===== src/rtl/fir_mc_engine_if.sv =====
// Sample handshake, result strobe and coefficient register bus of fir_mc_engine.
// The engine connects through the slave modport; the driving side uses master.
interface fir_mc_engine_if #(
  parameter int DATA_W = 12,
  parameter int COEF_W = 12,
  parameter int CHAN_W = 2
);
  logic                     In_valid;
  logic                     In_ready;
  logic [CHAN_W-1:0]        In_chan;
  logic signed [DATA_W-1:0] Din;
  logic                     Out_valid;
  logic [CHAN_W-1:0]        Out_chan;
  logic signed [DATA_W-1:0] Dout;
  logic                     Chan_err;
  logic                     load;
  logic [7:0]               write_address;
  logic [COEF_W-1:0]        write_value;
  logic [7:0]               read_address;
  logic [COEF_W-1:0]        read_value;

  modport slave (
    input  In_valid, In_chan, Din, load, write_address, write_value, read_address,
    output In_ready, Out_valid, Out_chan, Dout, Chan_err, read_value
  );

  modport master (
    output In_valid, In_chan, Din, load, write_address, write_value, read_address,
    input  In_ready, Out_valid, Out_chan, Dout, Chan_err, read_value
  );
endinterface


===== src/rtl/fir_mc_engine.sv =====
// Time-multiplexed single-MAC multi-channel FIR with a shared, register-loaded coefficient bank.
// Build option COEF_SHADOW_EN: coefficient writes land in a shadow bank copied to the active bank in IDLE.
module fir_mc_engine #(
  parameter int DATA_W     = 12,
  parameter int COEF_W     = 12,
  parameter int TAPS       = 16,
  parameter int CHANNELS   = 2,
  parameter int FRAC_SHIFT = 10
) (
  input  logic           Clk,
  input  logic           Rst_n,
  input  logic           Hlt,
  fir_mc_engine_if.slave bus
);
  localparam int ACC_W  = DATA_W + COEF_W + $clog2(TAPS);
  localparam int PROD_W = DATA_W + COEF_W;
  localparam int CHAN_W = $clog2(CHANNELS) + 1;
  localparam int CIDX_W = (CHANNELS > 1) ? $clog2(CHANNELS) : 1;
  localparam int K_W    = (TAPS > 1) ? $clog2(TAPS) : 1;

  localparam logic [7:0]               TAPS_A   = 8'(TAPS);
  localparam logic [CHAN_W-1:0]        CHAN_LIM = CHAN_W'(CHANNELS);
  localparam logic [K_W-1:0]           K_LAST   = K_W'(TAPS - 1);
  localparam logic signed [ACC_W-1:0]  RND      = ACC_W'(1 << (FRAC_SHIFT - 1));
  localparam logic signed [DATA_W-1:0] DOUT_MAX = {1'b0, {(DATA_W-1){1'b1}}};
  localparam logic signed [DATA_W-1:0] DOUT_MIN = {1'b1, {(DATA_W-1){1'b0}}};

  typedef enum logic [1:0] {IDLE, MAC, OUT} state_t;
  state_t state_q, state_d;

  logic signed [DATA_W-1:0] x_mem [CHANNELS][TAPS];
  logic signed [COEF_W-1:0] h_act [TAPS];
  logic signed [ACC_W-1:0]  acc_q;
  logic [K_W-1:0]           k_q;
  logic [CHAN_W-1:0]        chan_q;
  logic signed [DATA_W-1:0] dout_q;
  logic                     out_valid_q;
  logic                     chan_err_q;

  logic                     accept_ok, accept_bad, mac_en, out_en, coef_we;
  logic [CIDX_W-1:0]        in_idx, cur_idx;
  logic [K_W-1:0]           waddr, raddr;
  logic signed [PROD_W-1:0] prod;
  logic signed [ACC_W-1:0]  rnd_sum, shifted;
  logic signed [DATA_W-1:0] sat_val;

  assign in_idx  = bus.In_chan[CIDX_W-1:0];
  assign cur_idx = chan_q[CIDX_W-1:0];
  assign waddr   = bus.write_address[K_W-1:0];
  assign raddr   = bus.read_address[K_W-1:0];
  assign coef_we = bus.load && (bus.write_address < TAPS_A);

  assign bus.In_ready   = (state_q == IDLE) && !Hlt;
  assign bus.Out_valid  = out_valid_q;
  assign bus.Out_chan   = chan_q;
  assign bus.Dout       = dout_q;
  assign bus.Chan_err   = chan_err_q;
  assign bus.read_value = (bus.read_address < TAPS_A) ? h_act[raddr] : '0;

  always_ff @(posedge Clk or negedge Rst_n) begin
    if (!Rst_n) state_q <= IDLE;
    else        state_q <= state_d;
  end

  always_comb begin
    state_d    = state_q;
    accept_ok  = 1'b0;
    accept_bad = 1'b0;
    mac_en     = 1'b0;
    out_en     = 1'b0;
    case (state_q)
      IDLE: if (bus.In_valid && !Hlt) begin
        if (bus.In_chan < CHAN_LIM) begin
          accept_ok = 1'b1;
          state_d   = MAC;
        end else begin
          accept_bad = 1'b1;
        end
      end
      MAC: if (!Hlt) begin
        mac_en = 1'b1;
        if (k_q == K_LAST) state_d = OUT;
      end
      OUT: if (!Hlt) begin
        out_en  = 1'b1;
        state_d = IDLE;
      end
      default: state_d = IDLE;
    endcase
  end

  assign prod = PROD_W'(x_mem[cur_idx][k_q]) * PROD_W'(h_act[k_q]);

  // Round half up by biasing before the arithmetic shift, then clamp to the output range.
  always_comb begin
    rnd_sum = acc_q + RND;
    shifted = rnd_sum >>> FRAC_SHIFT;
    if (shifted > ACC_W'(DOUT_MAX))      sat_val = DOUT_MAX;
    else if (shifted < ACC_W'(DOUT_MIN)) sat_val = DOUT_MIN;
    else                                 sat_val = shifted[DATA_W-1:0];
  end

  always_ff @(posedge Clk or negedge Rst_n) begin
    if (!Rst_n) begin
      acc_q       <= '0;
      k_q         <= '0;
      chan_q      <= '0;
      dout_q      <= '0;
      out_valid_q <= 1'b0;
      chan_err_q  <= 1'b0;
      for (int unsigned c = 0; c < CHANNELS; c++)
        for (int unsigned t = 0; t < TAPS; t++)
          x_mem[CIDX_W'(c)][K_W'(t)] <= '0;
    end else begin
      out_valid_q <= 1'b0;
      chan_err_q  <= accept_bad;
      if (accept_ok) begin
        for (int unsigned t = 1; t < TAPS; t++)
          x_mem[in_idx][K_W'(t)] <= x_mem[in_idx][K_W'(t - 1)];
        x_mem[in_idx][K_W'(0)] <= bus.Din;
        acc_q  <= '0;
        k_q    <= '0;
        chan_q <= bus.In_chan;
      end
      if (mac_en) begin
        acc_q <= acc_q + ACC_W'(prod);
        k_q   <= k_q + K_W'(1);
      end
      if (out_en) begin
        dout_q      <= sat_val;
        out_valid_q <= 1'b1;
      end
    end
  end

`ifdef COEF_SHADOW_EN
  logic signed [COEF_W-1:0] h_sh [TAPS];

  always_ff @(posedge Clk or negedge Rst_n) begin
    if (!Rst_n) begin
      for (int unsigned t = 0; t < TAPS; t++) h_sh[K_W'(t)] <= '0;
    end else if (coef_we) begin
      h_sh[waddr] <= bus.write_value;
    end
  end

  // Whole-bank copy only while idle keeps every computation on one coefficient set.
  always_ff @(posedge Clk or negedge Rst_n) begin
    if (!Rst_n) begin
      for (int unsigned t = 0; t < TAPS; t++) h_act[K_W'(t)] <= '0;
    end else if (state_q == IDLE) begin
      for (int unsigned t = 0; t < TAPS; t++) h_act[K_W'(t)] <= h_sh[K_W'(t)];
    end
  end
`else
  always_ff @(posedge Clk or negedge Rst_n) begin
    if (!Rst_n) begin
      for (int unsigned t = 0; t < TAPS; t++) h_act[K_W'(t)] <= '0;
    end else if (coef_we) begin
      h_act[waddr] <= bus.write_value;
    end
  end
`endif
endmodule

===== src/flat_wrapper.sv =====
// flat-port wrapper written by rule: the top's interface ports become plain ports
module fir_mc_engine_flat 
#(
  parameter int DATA_W     = 12,
  parameter int COEF_W     = 12,
  parameter int TAPS       = 16,
  parameter int CHANNELS   = 2,
  parameter int FRAC_SHIFT = 10
)
  (Clk, Rst_n, Hlt, bus_In_valid, bus_In_chan, bus_Din, bus_load, bus_write_address, bus_write_value, bus_read_address, bus_In_ready, bus_Out_valid, bus_Out_chan, bus_Dout, bus_Chan_err, bus_read_value);
  fir_mc_engine_if #(.DATA_W(DATA_W), .COEF_W(COEF_W)) bus_i ();
  input  logic Clk;
  input  logic Rst_n;
  input  logic Hlt;
  input wire logic [$bits(bus_i.In_valid)-1:0] bus_In_valid;
  input wire logic [$bits(bus_i.In_chan)-1:0] bus_In_chan;
  input wire logic [$bits(bus_i.Din)-1:0] bus_Din;
  input wire logic [$bits(bus_i.load)-1:0] bus_load;
  input wire logic [$bits(bus_i.write_address)-1:0] bus_write_address;
  input wire logic [$bits(bus_i.write_value)-1:0] bus_write_value;
  input wire logic [$bits(bus_i.read_address)-1:0] bus_read_address;
  output wire logic [$bits(bus_i.In_ready)-1:0] bus_In_ready;
  output wire logic [$bits(bus_i.Out_valid)-1:0] bus_Out_valid;
  output wire logic [$bits(bus_i.Out_chan)-1:0] bus_Out_chan;
  output wire logic [$bits(bus_i.Dout)-1:0] bus_Dout;
  output wire logic [$bits(bus_i.Chan_err)-1:0] bus_Chan_err;
  output wire logic [$bits(bus_i.read_value)-1:0] bus_read_value;
  assign bus_i.In_valid = bus_In_valid;
  assign bus_i.In_chan = bus_In_chan;
  assign bus_i.Din = bus_Din;
  assign bus_i.load = bus_load;
  assign bus_i.write_address = bus_write_address;
  assign bus_i.write_value = bus_write_value;
  assign bus_i.read_address = bus_read_address;
  assign bus_In_ready = bus_i.In_ready;
  assign bus_Out_valid = bus_i.Out_valid;
  assign bus_Out_chan = bus_i.Out_chan;
  assign bus_Dout = bus_i.Dout;
  assign bus_Chan_err = bus_i.Chan_err;
  assign bus_read_value = bus_i.read_value;
  fir_mc_engine #(.DATA_W(DATA_W), .COEF_W(COEF_W), .TAPS(TAPS), .CHANNELS(CHANNELS), .FRAC_SHIFT(FRAC_SHIFT)) u_core (.Clk(Clk), .Rst_n(Rst_n), .Hlt(Hlt), .bus(bus_i));
endmodule

===== config.mk =====
export PLATFORM = asap7
export DESIGN_NAME = fir_mc_engine_flat
export DESIGN_NICKNAME = d
export VERILOG_FILES = /design/src/rtl/fir_mc_engine_if.sv /design/src/rtl/fir_mc_engine.sv /design/src/flat_wrapper.sv
export SDC_FILE = /design/constraint.sdc
export NUM_CORES = 1
export LEC_CHECK = 0
export BUFFER_PORTS_ARGS = -buffer_cell BUFx4_ASAP7_75t_R
export CAP_MARGIN = 20
export CORE_MARGIN = 1
export CORE_UTILIZATION = 43
export CORNER = WC
export CTS_CLUSTER_DIAMETER = 20
export DETAILED_ROUTE_END_ITERATION = 10
export GPL_TIMING_DRIVEN = 1
export PLACE_DENSITY = 0.68
export SETUP_SLACK_MARGIN = 15.0
export SYNTH_ARGS = -nofsm -noshare
export SYNTH_HDL_FRONTEND = slang
export SYNTH_SLANG_ARGS = --single-unit
export TNS_END_PERCENT = 5

===== constraint.sdc =====
# times in ps, capacitances in fF
create_clock -name Clk -period 2320 [get_ports Clk]
set_input_delay 696 -clock Clk [delete_from_list [all_inputs] [get_ports Clk]]
set_output_delay 696 -clock Clk [all_outputs]
set_load 10 [all_outputs]

# Word-level counts from Yosys, hierarchy flattened
# Cells that the tools add are included.
# totals
register_bits,626
output_inout_bits,29
word_cells,182
# classes
add_sub_neg,3
mul,1
order_cmp,12
eq_ne,8
mux,89
bitwise_logic,5
n_reduce_logical,9
# ops
operator,n
bitwise mux 384 bit,16
demux 192 bit (select 1 bit),16
2-to-1 mux 192 bit,7
bitwise mux 192 bit,1
2-to-1 mux 180 bit,1
2-to-1 mux 168 bit,1
2-to-1 mux 156 bit,1
binary-select mux 12 bit (select 4 bit),3
2-to-1 mux 144 bit,1
2-to-1 mux 12 bit,11
2-to-1 mux 132 bit,1
2-to-1 mux 120 bit,1
2-to-1 mux 108 bit,1
2-to-1 mux 96 bit,1
2-to-1 mux 84 bit,1
2-to-1 mux 72 bit,1
2-to-1 mux 60 bit,1
2-to-1 mux 28 bit,2
demux 12 bit (select 4 bit),1
2-to-1 mux 48 bit,1
2-to-1 mux 36 bit,1
adder 28 x 11 -> 28 bit (second input constant),1
adder 28 x 24 -> 28 bit,1
multiplier 12 x 12 -> 24 bit,1
other kinds (26),54

# Depth between registers and ports, before layout
# Gate-level depths: netlist of the first run.
# depth
depth_word,21
ltp_mapped,42
depth_no_buf,34

# Least setup slack after synthesis of the first run
# No wires, ideal clock.
# synth_timing
kind,reg2reg
start,"register u_core.chan_q[0], in the netlist u_core.bus.Out_chan[0]"
end,register u_core.acc_q[27]
setup_time_ps,40.2
arrival_time_ps,2025.4
slack_ps,254.4
stages_incl_launch_ff,43
path_buffers,10
period_less_slack_ps,2065.6
cell_sequence,DFFASRHQNx1 -> BUFx6f -> BUFx12f -> BUFx4f -> BUFx4f -> BUFx3 -> BUFx2 -> BUFx2 -> BUFx2 -> BUFx2 -> NAND2x1 -> OA211x2 -> OR3x1 -> AO21x1 -> AO32x1 -> BUFx2 -> NAND2x1 -> FAx1 -> [... 7 more ...] -> OR3x1 -> OA211x2 -> NOR2x1 -> FAx1 -> OR3x1 -> AO21x1 -> AO21x1 -> AO211x2 -> AO31x2 -> OAI21x1 -> AO21x1 -> NAND3x1 -> OA21x2 -> AO221x1 -> AOI211x1 -> OR4x1 -> XNOR2x2 -> OAI22x1
# synth_between
elab_chain_len,10
# synth_rtl
element,line_no,rtl
from (decl),fir_mc_engine.sv:35,logic [CHAN_W-1:0] chan_q;
from (signal assigned),fir_mc_engine.sv:123,chan_q <= bus.In_chan;
inverter 1 -> 2 bit (not written as such),fir_mc_engine.sv:92,assign prod = PROD_W'(x_mem[cur_idx][k_q]) * PROD_W'(h_act[k_q]);
2-to-1 mux 192 bit (not written as such) (3 in a row),fir_mc_engine.sv:92,
binary-select mux 12 bit (select 4 bit),fir_mc_engine.sv:92,
2-to-1 mux 12 bit (not written as such) (2 in a row),fir_mc_engine.sv:92,
multiplier 12 x 12 -> 24 bit,fir_mc_engine.sv:92,
adder 28 x 24 -> 28 bit,fir_mc_engine.sv:126,acc_q <= acc_q + ACC_W'(prod);
2-to-1 mux 28 bit,fir_mc_engine.sv:125,if (mac_en) begin
to (signal assigned),fir_mc_engine.sv:126,
to (decl),fir_mc_engine.sv:33,logic signed [ACC_W-1:0] acc_q;
# Every way passes these cells. The select of a mux whose other input is x is not followed.
# A chain may end at the register's enable or synchronous reset.

# Worst setup path in the final report of the first run
# layout_timing
start,register u_core.k_q[0]
end,register u_core.acc_q[27]
# layout_between
elab_chain_len,7
# layout_rtl
element,line_no,rtl
from (decl),fir_mc_engine.sv:34,logic [K_W-1:0] k_q;
from (signal assigned),fir_mc_engine.sv:127,k_q <= k_q + K_W'(1);
inverter 4 -> 5 bit (not written as such) (*),fir_mc_engine.sv:92,
binary-select mux 12 bit (select 4 bit),fir_mc_engine.sv:92,
2-to-1 mux 12 bit (not written as such) (2 in a row),fir_mc_engine.sv:92,
multiplier 12 x 12 -> 24 bit (*),fir_mc_engine.sv:92,
adder 28 x 24 -> 28 bit (*),fir_mc_engine.sv:126,
2-to-1 mux 28 bit (*),fir_mc_engine.sv:125,
# Every way passes the cells marked *; elsewhere a longest branch is shown, timed or not. The select of a mux whose other input is x is not followed.

==> results of run 1 <==
## sequential cells by signal, indices dropped and copies added (netlist names)
signal	cells
u_core.x_mem	384
u_core.h_act	192
u_core.acc_q	28
u_core.bus.Dout	12
u_core.k_q	4
u_core.bus.Out_chan	2
u_core.state_q	2
u_core.bus.Chan_err	1
u_core.bus.Out_valid	1
## routing by layer
metal	GRT usage	routed length, um	up-vias
M2	0.272	5360	24600
M3	0.201	6550	2893
M6	0	0	0
M1	-	-	15200
M7	0	0	-
M4	0.0236	1660	135
M5	0.00965	154	0
## path summary, 6_finish.rpt
kind,startpoint,endpoint
worst max register to register,u_core.k_q[0],u_core.acc_q[27]
max in group asynchronous,Rst_n,u_core.x_mem[78]
worst min-delay path,u_core.x_mem[194],u_core.x_mem[194]
worst max-delay path,u_core.k_q[0],u_core.acc_q[27]
worst min register to register,u_core.x_mem[194],u_core.x_mem[194]
min in group asynchronous,Rst_n,u_core.acc_q[26]
## cell usage in the layout, fill, tap and decap left out, types with 11 or more instances in the layout
master	n
BUFx5	22
OR2x2	47
AO32x1	14
AOI21x1	194
NOR2x1	166
AND3x1	253
AO21x1	421
FAx1	148
TIEHIx1	626
OR4x1	31
OA211x2	343
BUFx16f	35
AO221x1	11
INVx1	528
BUFx6f	12
BUFx4	73
XNOR2x2	87
AND2x2	147
MAJx2	23
DFFASRHQNx1	626
AOI211x1	16
NAND2x1	530
XOR2x2	23
OA21x2	362
OAI21x1	65
OR3x1	105
BUFx2	51
## stage by stage
| step | util | hold slack [ps] |
|---|---|---|
| global placement | 0.450 | 83.4 |
| detailed placement | 0.450 | 86.7 |
| global route | 0.461 | 89.3 |
| finish | 0.461 | 85.6 |
| floorplan | - | 79.8 |
| CTS | 0.461 | 86.5 |
## synthesized netlist by cell type
| library cell | number |
|---|---|
| AO31x2 | 3 |
| AO222x2 | 1 |
| AO21x1 | 421 |
| OR3x2 | 1 |
| AND2x2 | 147 |
| AND3x1 | 253 |
| OR2x2 | 47 |
| MAJx2 | 23 |
| AO22x1 | 2 |
| INVx1 | 533 |
| OAI21x1 | 65 |
| OR5x1 | 2 |
| TIEHIx1 | 1 |
| OA211x2 | 343 |
| DFFASRHQNx1 | 626 |
| XNOR2x2 | 87 |
| NOR2x2 | 1 |
| BUFx12f | 2 |
| AO211x2 | 3 |
| NOR3x1 | 4 |
| BUFx2 | 344 |
| AO32x1 | 14 |
| BUFx6f | 4 |
| OAI22x1 | 5 |
| OA21x2 | 362 |
| AOI21x1 | 194 |
| BUFx4f | 4 |
| NAND2x2 | 2 |
| NAND3x1 | 5 |
| AOI221x1 | 1 |
| OA221x2 | 4 |
| INVx2 | 2 |
| XNOR2x1 | 6 |
| XOR2x2 | 23 |
| AO221x1 | 11 |
| NAND2x1 | 530 |
| AOI211x1 | 16 |
| BUFx3 | 32 |
| NOR2x1 | 166 |
| OR4x1 | 31 |
| OR3x1 | 105 |
| OA22x2 | 6 |
| AND4x1 | 4 |
| OA33x2 | 4 |
| FAx1 | 148 |
## layout make-up
class                      instances  area (sq um)
clock buffer                      60          15.0
clock inverter                    10          1.25
fill                            7105           762
inverter                         535          23.6
multi-input combinational       3040           322
sequential                       626           237
tap                              348          10.1
tie                              626          27.4
timing repair buffer             160          15.9
## logic make-up (layout without fill, tap and decap cells)
kind of cell | Yosys count | after routing | share of synthesized area
fa+ha+maj | 171 | 171 | 0.0543
simple gates | 1298 | 1298 | 0.188
compound gates | 1455 | 1455 | 0.253
buf+inv | 921 | 765 | 0.0864
xor+xnor | 116 | 116 | 0.0305
other cells | 1 | 626 | 0.0000714
flops | 626 | 626 | 0.388
==> impl_metrics.csv, run 1 <==
group,metric,value,unit
run_status,status,"complete, no violations",
logic_synthesis,synth_cells,4588,
detailed_routing,drcViolationCount,0,
floorplanning,initial_core_util,0.433,
setup_path,critPathKind,"flip-flop to flip-flop",
cts,clock-root-buffer,"BUFx8",
detailed_routing,wirelength,13700,um
grt,grt_overflow,0,
placed_design,place_area,636,sq um
setup_path,worst_ep_arrival_time,2153,ps
detailed_routing,via_count,42800,
setup_path,path_depth,35,
cts,cts_buffer_depth,3,
cts,cts_resized,0,
sta,fmax,487,MHz
cts,clkSinkCount,626,
setup_path,critical_path_required,2419,ps
logic_synthesis,syn_area_per_cell,0.133,sq um
logic_synthesis,ys_warn_count,1,
placed_design,dpl.hpwl,8800,um
sta,finalSetupViolCount,0,
sta,slew_viol_final,0,
logic_synthesis,synth_area_leader_cell,"DFFASRHQNx1",
logic_synthesis,synth.cell_area,612,sq um
cts,cts_made_buffers,39,
cells_and_area,stdcell_count,5405,
grt,grt_pass1_vias,37400,
cells_and_area,drive_above_1_share,0.256,
cells_and_area,fin_nets,5223,
grt,grt_use_total,0.103,
sta,fin_setup_tns,0,ps
sta,fin_ws,265,ps
logic_synthesis,yosysSeqAreaShare,0.388,
setup_path,max_stage_delay,142,ps
placed_design,pre_cts_ws,277,ps
sta,tightest_slew,308,ps
run,drv_cap,0,
grt,grt_max_degree,111,
setup_path,crit_fanout,49,
setup_path,end_kind,"flip-flop",
logic_synthesis,synth_top_area_frac,0.388,
sta,fin_crit,2055,ps
floorplanning,num_rows,139,
setup_path,rr_worst_depth,35,
setup_path,cpLargestDelayFamily,"compound AO/OA/AOI/OAI gates",
placed_design,port_buffers,75,
min_path,min_path_type,"flip-flop to flip-flop",
cts,cts_hold_buf,0,
grt,grt_first_pass_wirelength,21100,um
setup_path,worst-r2r-setup-slack,265,ps
setup_path,startpoint_type,"flip-flop",
detailed_routing,drt_iter0_markers,1213,
detailed_routing,ant_nets,0,
cts,cts_setup_buffers,0,
logic_synthesis,synth.area.top_cells,"DFFASRHQNx1, NAND2x1, OA211x2",
sta,fin_skew,16.1,ps
placed_design,dp_cells,5333,
detailed_routing,firstDrtPassIters,4,
sta,period_share,0.886,
cts,clock_latency,148,ps
detailed_routing,wl_per_cell,2.54,um
detailed_routing,viasPerCell,7.92,
floorplanning,die_h,39.7,um
setup_path,worst_path_max_delay_cell,"FAx1",
floorplanning,io_pins,76,
cells_and_area,areaGrowthSynthToFinish,6.60,%
floorplanning,dieArea,1580,sq um
cts,clkTransAtPathRegs,25,ps
min_path,hold_depth,1,
logic_synthesis,ys_types,45,
floorplanning,design.core.area,1410,sq um
sta,rsz0062_at_grt,"no",
sta,relSlewSlack,0.0384,
setup_path,path_buf_inv,4,
cells_and_area,stdcell_area,653,sq um
sta,final-hold-violation-count,0,
floorplanning,fp.dieW,39.7,um
cts,cts_tree,"built",
cells_and_area,n_antenna_cell,0,
placed_design,place_congestion,0.570,
setup_path,crit_path_frequent_cell,"AO21x1",
cts,h-tree-depth,2,
logic_synthesis,synth.ff_latch_count,626,
Power of run 1 is not shown: default switching activity piles up to over one toggle a cycle in this logic, so the estimate is an artifact.
==> inputs of run 2 (changes only) <==
==> constraint.sdc (replaced) <==
# times in ps, capacitances in fF
create_clock -name Clk -period 2520 [get_ports Clk]
set_input_delay 756 -clock Clk [delete_from_list [all_inputs] [get_ports Clk]]
set_output_delay 756 -clock Clk [all_outputs]
set_load 10 [all_outputs]
==> impl_metrics.csv, run 2 (synthesis results as in run 1) <==
group,metric,value,unit
cts,cts_hold_buf,0,
cells_and_area,largest_reg_flops,384,
cells_and_area,areaGrowthSynthToFinish,6.69,%
setup_path,worst_ep_arrival_time,1410,ps
cells_and_area,n_antenna_cell,0,
setup_path,crit_fanout,56,
setup_path,cpLargestDelayFamily,"buffers and inverters",
cells_and_area,reg.largest.list,"u_core.x_mem (384), u_core.h_act (192), u_core.acc_q (28)",
run,drv_cap,0,
cts,clock-root-buffer,"BUFx8",
detailed_routing,ant_nets,0,
detailed_routing,firstDrtPassIters,4,
min_path,min_path_type,"flip-flop to flip-flop",
cts,clock_latency,151,ps
cts,cts_made_buffers,40,
setup_path,startpoint_type,"input port",
sta,fin_crit,2166,ps
detailed_routing,drt_iter0_markers,1095,
cts,h-tree-depth,2,
grt,grt_first_pass_wirelength,20900,um
floorplanning,fp.dieW,39.7,um
sta,slew_viol_final,0,
sta,final-hold-violation-count,0,
detailed_routing,wirelength,13400,um
cells_and_area,top_register,"u_core.x_mem",
run_status,status,"complete, no violations",
grt,grt_max_degree,101,
sta,fmax,462,MHz
floorplanning,design.core.area,1410,sq um
cts,cts_tree,"built",
floorplanning,initial_core_util,0.433,
floorplanning,die_h,39.7,um
setup_path,end_kind,"output port",
cts,clkTransAtPathRegs,24,ps
setup_path,worst_path_max_delay_cell,"BUFx5",
cts,cts_setup_buffers,0,
detailed_routing,via_count,42700,
sta,fin_skew,19.7,ps
sta,relSlewSlack,0.0694,
setup_path,critPathKind,"input port to output port",
sta,period_share,0.860,
placed_design,port_buffers,75,
placed_design,pre_cts_ws,369,ps
cts,cts_resized,0,
sta,finalSetupViolCount,0,
sta,fin_setup_tns,0,ps
placed_design,dpl.hpwl,8450,um
detailed_routing,drcViolationCount,0,
grt,grt_pass1_vias,37200,
grt,grt_use_total,0.101,
placed_design,place_congestion,0.555,
cells_and_area,fin_nets,5209,
cells_and_area,drive_above_1_share,0.254,
floorplanning,num_rows,139,
setup_path,path_buf_inv,4,
detailed_routing,viasPerCell,7.92,
setup_path,critical_path_required,1764,ps
cts,clkSinkCount,626,
floorplanning,io_pins,76,
setup_path,max_stage_delay,131,ps
cells_and_area,final_cell_mix,"DFFASRHQNx1, TIEHIx1, NAND2x1, INVx1, AO21x1",
detailed_routing,wl_per_cell,2.49,um
sta,tightest_slew,298,ps
setup_path,crit_chain,"BUFx4, INVx4, BUFx5, NAND2x1, OA211x2, OR3x1, OA211x2, OA21x2, BUFx4",
sta,rsz0062_at_grt,"no",
sta,fin_ws,354,ps
cts,cts_buffer_depth,3,
grt,grt_overflow,0,
floorplanning,dieArea,1580,sq um
-- run 2: changes by cell type in the layout (fill, tap and decap cells not counted), moves of 2 or more --
cell,previous run,this run
BUFx2,51,37
BUFx6f,12,9
INVx3,6,3
BUFx8,9,13
BUFx24,0,2
BUFx5,22,20
-- run 2: worst paths after layout --
| kind | startpoint | end | slack [ps] | cells after the start |
|---|---|---|---|---|
| setup / recovery | bus_read_address[0] | bus_read_value[9] | 354 | 9 |
| hold / removal | u_core.x_mem[194] | u_core.x_mem[194] | 85 | 1 |
| setup reg to reg | u_core.k_q[1] | u_core.acc_q[27] | 399 | 34 |
| hold reg to reg | u_core.x_mem[194] | u_core.x_mem[194] | 85 | 1 |
| max in group asynchronous | Rst_n | u_core.x_mem[379] | 1405 | 4 |
| min in group asynchronous | Rst_n | u_core.acc_q[27] | 613 | 1 |
-- run 2: final cells by class --
cell class	count	area, sq um
Clock buffer	63	15.6
Fill cell	7184	761
Timing Repair Buffer	145	15.3
Inverter	535	23.6
Multi-Input combinational cell	3040	322
Sequential cell	626	237
Tap cell	348	10.1
Clock inverter	9	1.84
Tie cell	626	27.4
-- run 2: metal layers --
metal  up-vias  wire length, um  GRT usage
M7           -                0          0
M6           0                0          0
M5           0              165     0.0104
M4         121             1580     0.0207
M3        2781             6360      0.196
M2       24600             5300      0.271
M1       15200                -          -
-- run 2: stage by stage --
| stage | std cells | hold slack, ps | util | area [sq um] |
|---|---|---|---|---|
| floorplan | 5213 | 79.8 | - | 640 |
| global placement | 5318 | 82.7 | 0.449 | 635 |
| detailed placement | 5318 | 85.0 | 0.449 | 635 |
| CTS | 5390 | 84.7 | 0.461 | 652 |
| global route | 5392 | 87.6 | 0.462 | 653 |
| finish | 5392 | 85.0 | 0.462 | 653 |
Power of run 2 is left out for the same reason.
==> inputs of run 3 (changes only) <==
--- a/config.mk
+++ b/config.mk
@@ -7,6 +7,7 @@
 export LEC_CHECK = 0
 export BUFFER_PORTS_ARGS = -buffer_cell BUFx4_ASAP7_75t_R
 export CAP_MARGIN = 20
+export CORE_ASPECT_RATIO = 0.8
 export CORE_MARGIN = 1
 export CORE_UTILIZATION = 43
 export CORNER = WC
==> constraint.sdc (replaced) <==
# times in ps, capacitances in fF
create_clock -name Clk -period 2820 [get_ports Clk]
set_input_delay 846 -clock Clk [delete_from_list [all_inputs] [get_ports Clk]]
set_output_delay 846 -clock Clk [all_outputs]
set_load 10 [all_outputs]
==> impl_metrics.csv, run 3 (synthesis results as in run 1) <==
group,metric,value,unit
cts,cts_setup_buffers,0,
sta,rsz0062_at_grt,"no",
cts,cts_buffer_depth,3,
placed_design,port_buffers,75,
floorplanning,initial_core_util,0.434,
cts,cts_resized,0,
detailed_routing,wl_m2,5580,um
cells_and_area,fin_util,0.461,
cts,cts_hold_buf,0,
setup_path,critical_path_required,1974,ps
grt,grt_max_degree,98,
sta,relSlewSlack,0.0782,
setup_path,rr_worst_depth,35,
floorplanning,dieArea,1580,sq um
cts,cts_tree,"built",
detailed_routing,route.m3.wl,6250,um
cts,clock-root-buffer,"BUFx8",
cts,h-tree-depth,2,
placed_design,place_congestion,0.573,
placed_design,dp_cells,5293,
detailed_routing,m4_length,1850,um
cells_and_area,reg.largest.list,"u_core.x_mem (384), u_core.h_act (192), u_core.acc_q (28)",
floorplanning,die_h,35.8,um
grt,grt_pass1_vias,37300,
setup_path,crit_start,"bus_read_address[0]",
sta,fin_setup_tns,0,ps
cells_and_area,final_cell_mix,"DFFASRHQNx1, TIEHIx1, NAND2x1, INVx1, AO21x1",
min_path,min_path_type,"flip-flop to flip-flop",
run,drv_cap,0,
setup_path,critPathKind,"input port to output port",
setup_path,startpoint_type,"input port",
cells_and_area,seq_area,237,sq um
sta,fmax,420,MHz
setup_path,r2r_start,"u_core.k_q[0]",
grt,grt_first_pass_wirelength,21200,um
detailed_routing,viasPerCell,8.08,
cells_and_area,stdcell_count,5361,
setup_path,worst_ep_arrival_time,1537,ps
cells_and_area,n_antenna_cell,0,
setup_path,max_stage_delay,146,ps
cts,clock_latency,150,ps
detailed_routing,drcViolationCount,0,
grt,grt_overflow,0,
run_status,status,"complete, no violations",
cells_and_area,multiInputGateArea,322,sq um
sta,fin_hold_ws,84.3,ps
cells_and_area,largest_reg_flops,384,
detailed_routing,via_count,43300,
cts,clkSinkCount,626,
cells_and_area,fill_cells,7062,
cells_and_area,drive_above_1_share,0.255,
min_path,worstHoldStart,"u_core.x_mem[194]",
floorplanning,design.core.area,1410,sq um
grt,grt_use_total,0.104,
detailed_routing,drt_iter0_markers,1392,
placed_design,dpl.hpwl,8870,um
cells_and_area,areaGrowthSynthToFinish,6.26,%
cts,clkTransAtPathRegs,23,ps
setup_path,crit_chain,"BUFx4, INVx4, BUFx3, NAND2x1, OA211x2, OR3x1, OA211x2, OA21x2, BUFx4",
floorplanning,fp.dieW,44.2,um
detailed_routing,firstDrtPassIters,6,
cells_and_area,fin_nets,5218,
detailed_routing,ant_nets,0,
setup_path,r2r_end,"u_core.acc_q[27]",
setup_path,crit_fanout,63,
sta,period_share,0.845,
setup_path,worst-r2r-setup-slack,609,ps
cts,cts_made_buffers,39,
setup_path,end_kind,"output port",
sta,finalSetupViolCount,0,
floorplanning,num_rows,124,
sta,final-hold-violation-count,0,
detailed_routing,wirelength,13900,um
setup_path,endpoint,"bus_read_value[10]",
detailed_routing,wl_per_cell,2.59,um
cells_and_area,top_register,"u_core.x_mem",
sta,fin_crit,2383,ps
sta,slew_viol_final,0,
floorplanning,io_pins,76,
setup_path,worst_path_max_delay_cell,"INVx4",
sta,tightest_slew,295,ps
sta,fin_skew,19.8,ps
run 3: cell count changes in the layout (fill, tap and decap cells not counted):
cell        delta
BUFx2          +8
INVx3          +6
BUFx6f         -4
BUFx10         -3
BUFx3          +3
BUFx24         -2
BUFx16f        -1
CKINVDCx11     +1
CKINVDCx14     -1
CKINVDCx16     -1
run 3: how the worst min path moves through the flow:
stage | endpoint | slack [ps] | cells after the start
finish | u_core.x_mem[194] | 84 | 1
global route | u_core.x_mem[194] | 86 | 1
CTS | u_core.x_mem[194] | 85 | 1
detailed placement | u_core.x_mem[194] | 85 | 1
global placement | u_core.x_mem[2] | 83 | 1
floorplan | u_core.x_mem[194] | 80 | 1
run 3: layout make-up:
class                      instances  share of cell area
clock buffer                      54              0.0221
clock inverter                    14             0.00278
inverter                         535              0.0363
multi-input combinational       3040               0.495
sequential                       626               0.365
tap                              311              0.0139
tie                              626              0.0421
timing repair buffer             155              0.0231
run 3: routing by layer:
layer / part of all wire / global-route usage
M5: 0.014 / 0.0122
M7: 0 / 0
M4: 0.13 / 0.0264
M6: 0.000072 / 0
M3: 0.45 / 0.191
M2: 0.40 / 0.285
run 3: metrics by stage:
stage	setup slack, ps	instance area, sq um
after floorplan	742	640
after global placement	457	634
after detailed placement	451	634
after CTS	450	651
after global routing	418	651
final	437	651
run 3: worst max-delay path: cells and delay by family:
| family | cells | cell delay (ps) |
|---|---|---|
| compound gates | 3 | 158 |
| simple gates | 2 | 74 |
| buf+inv | 4 | 435 |
Power of run 3 is left out for the same reason.
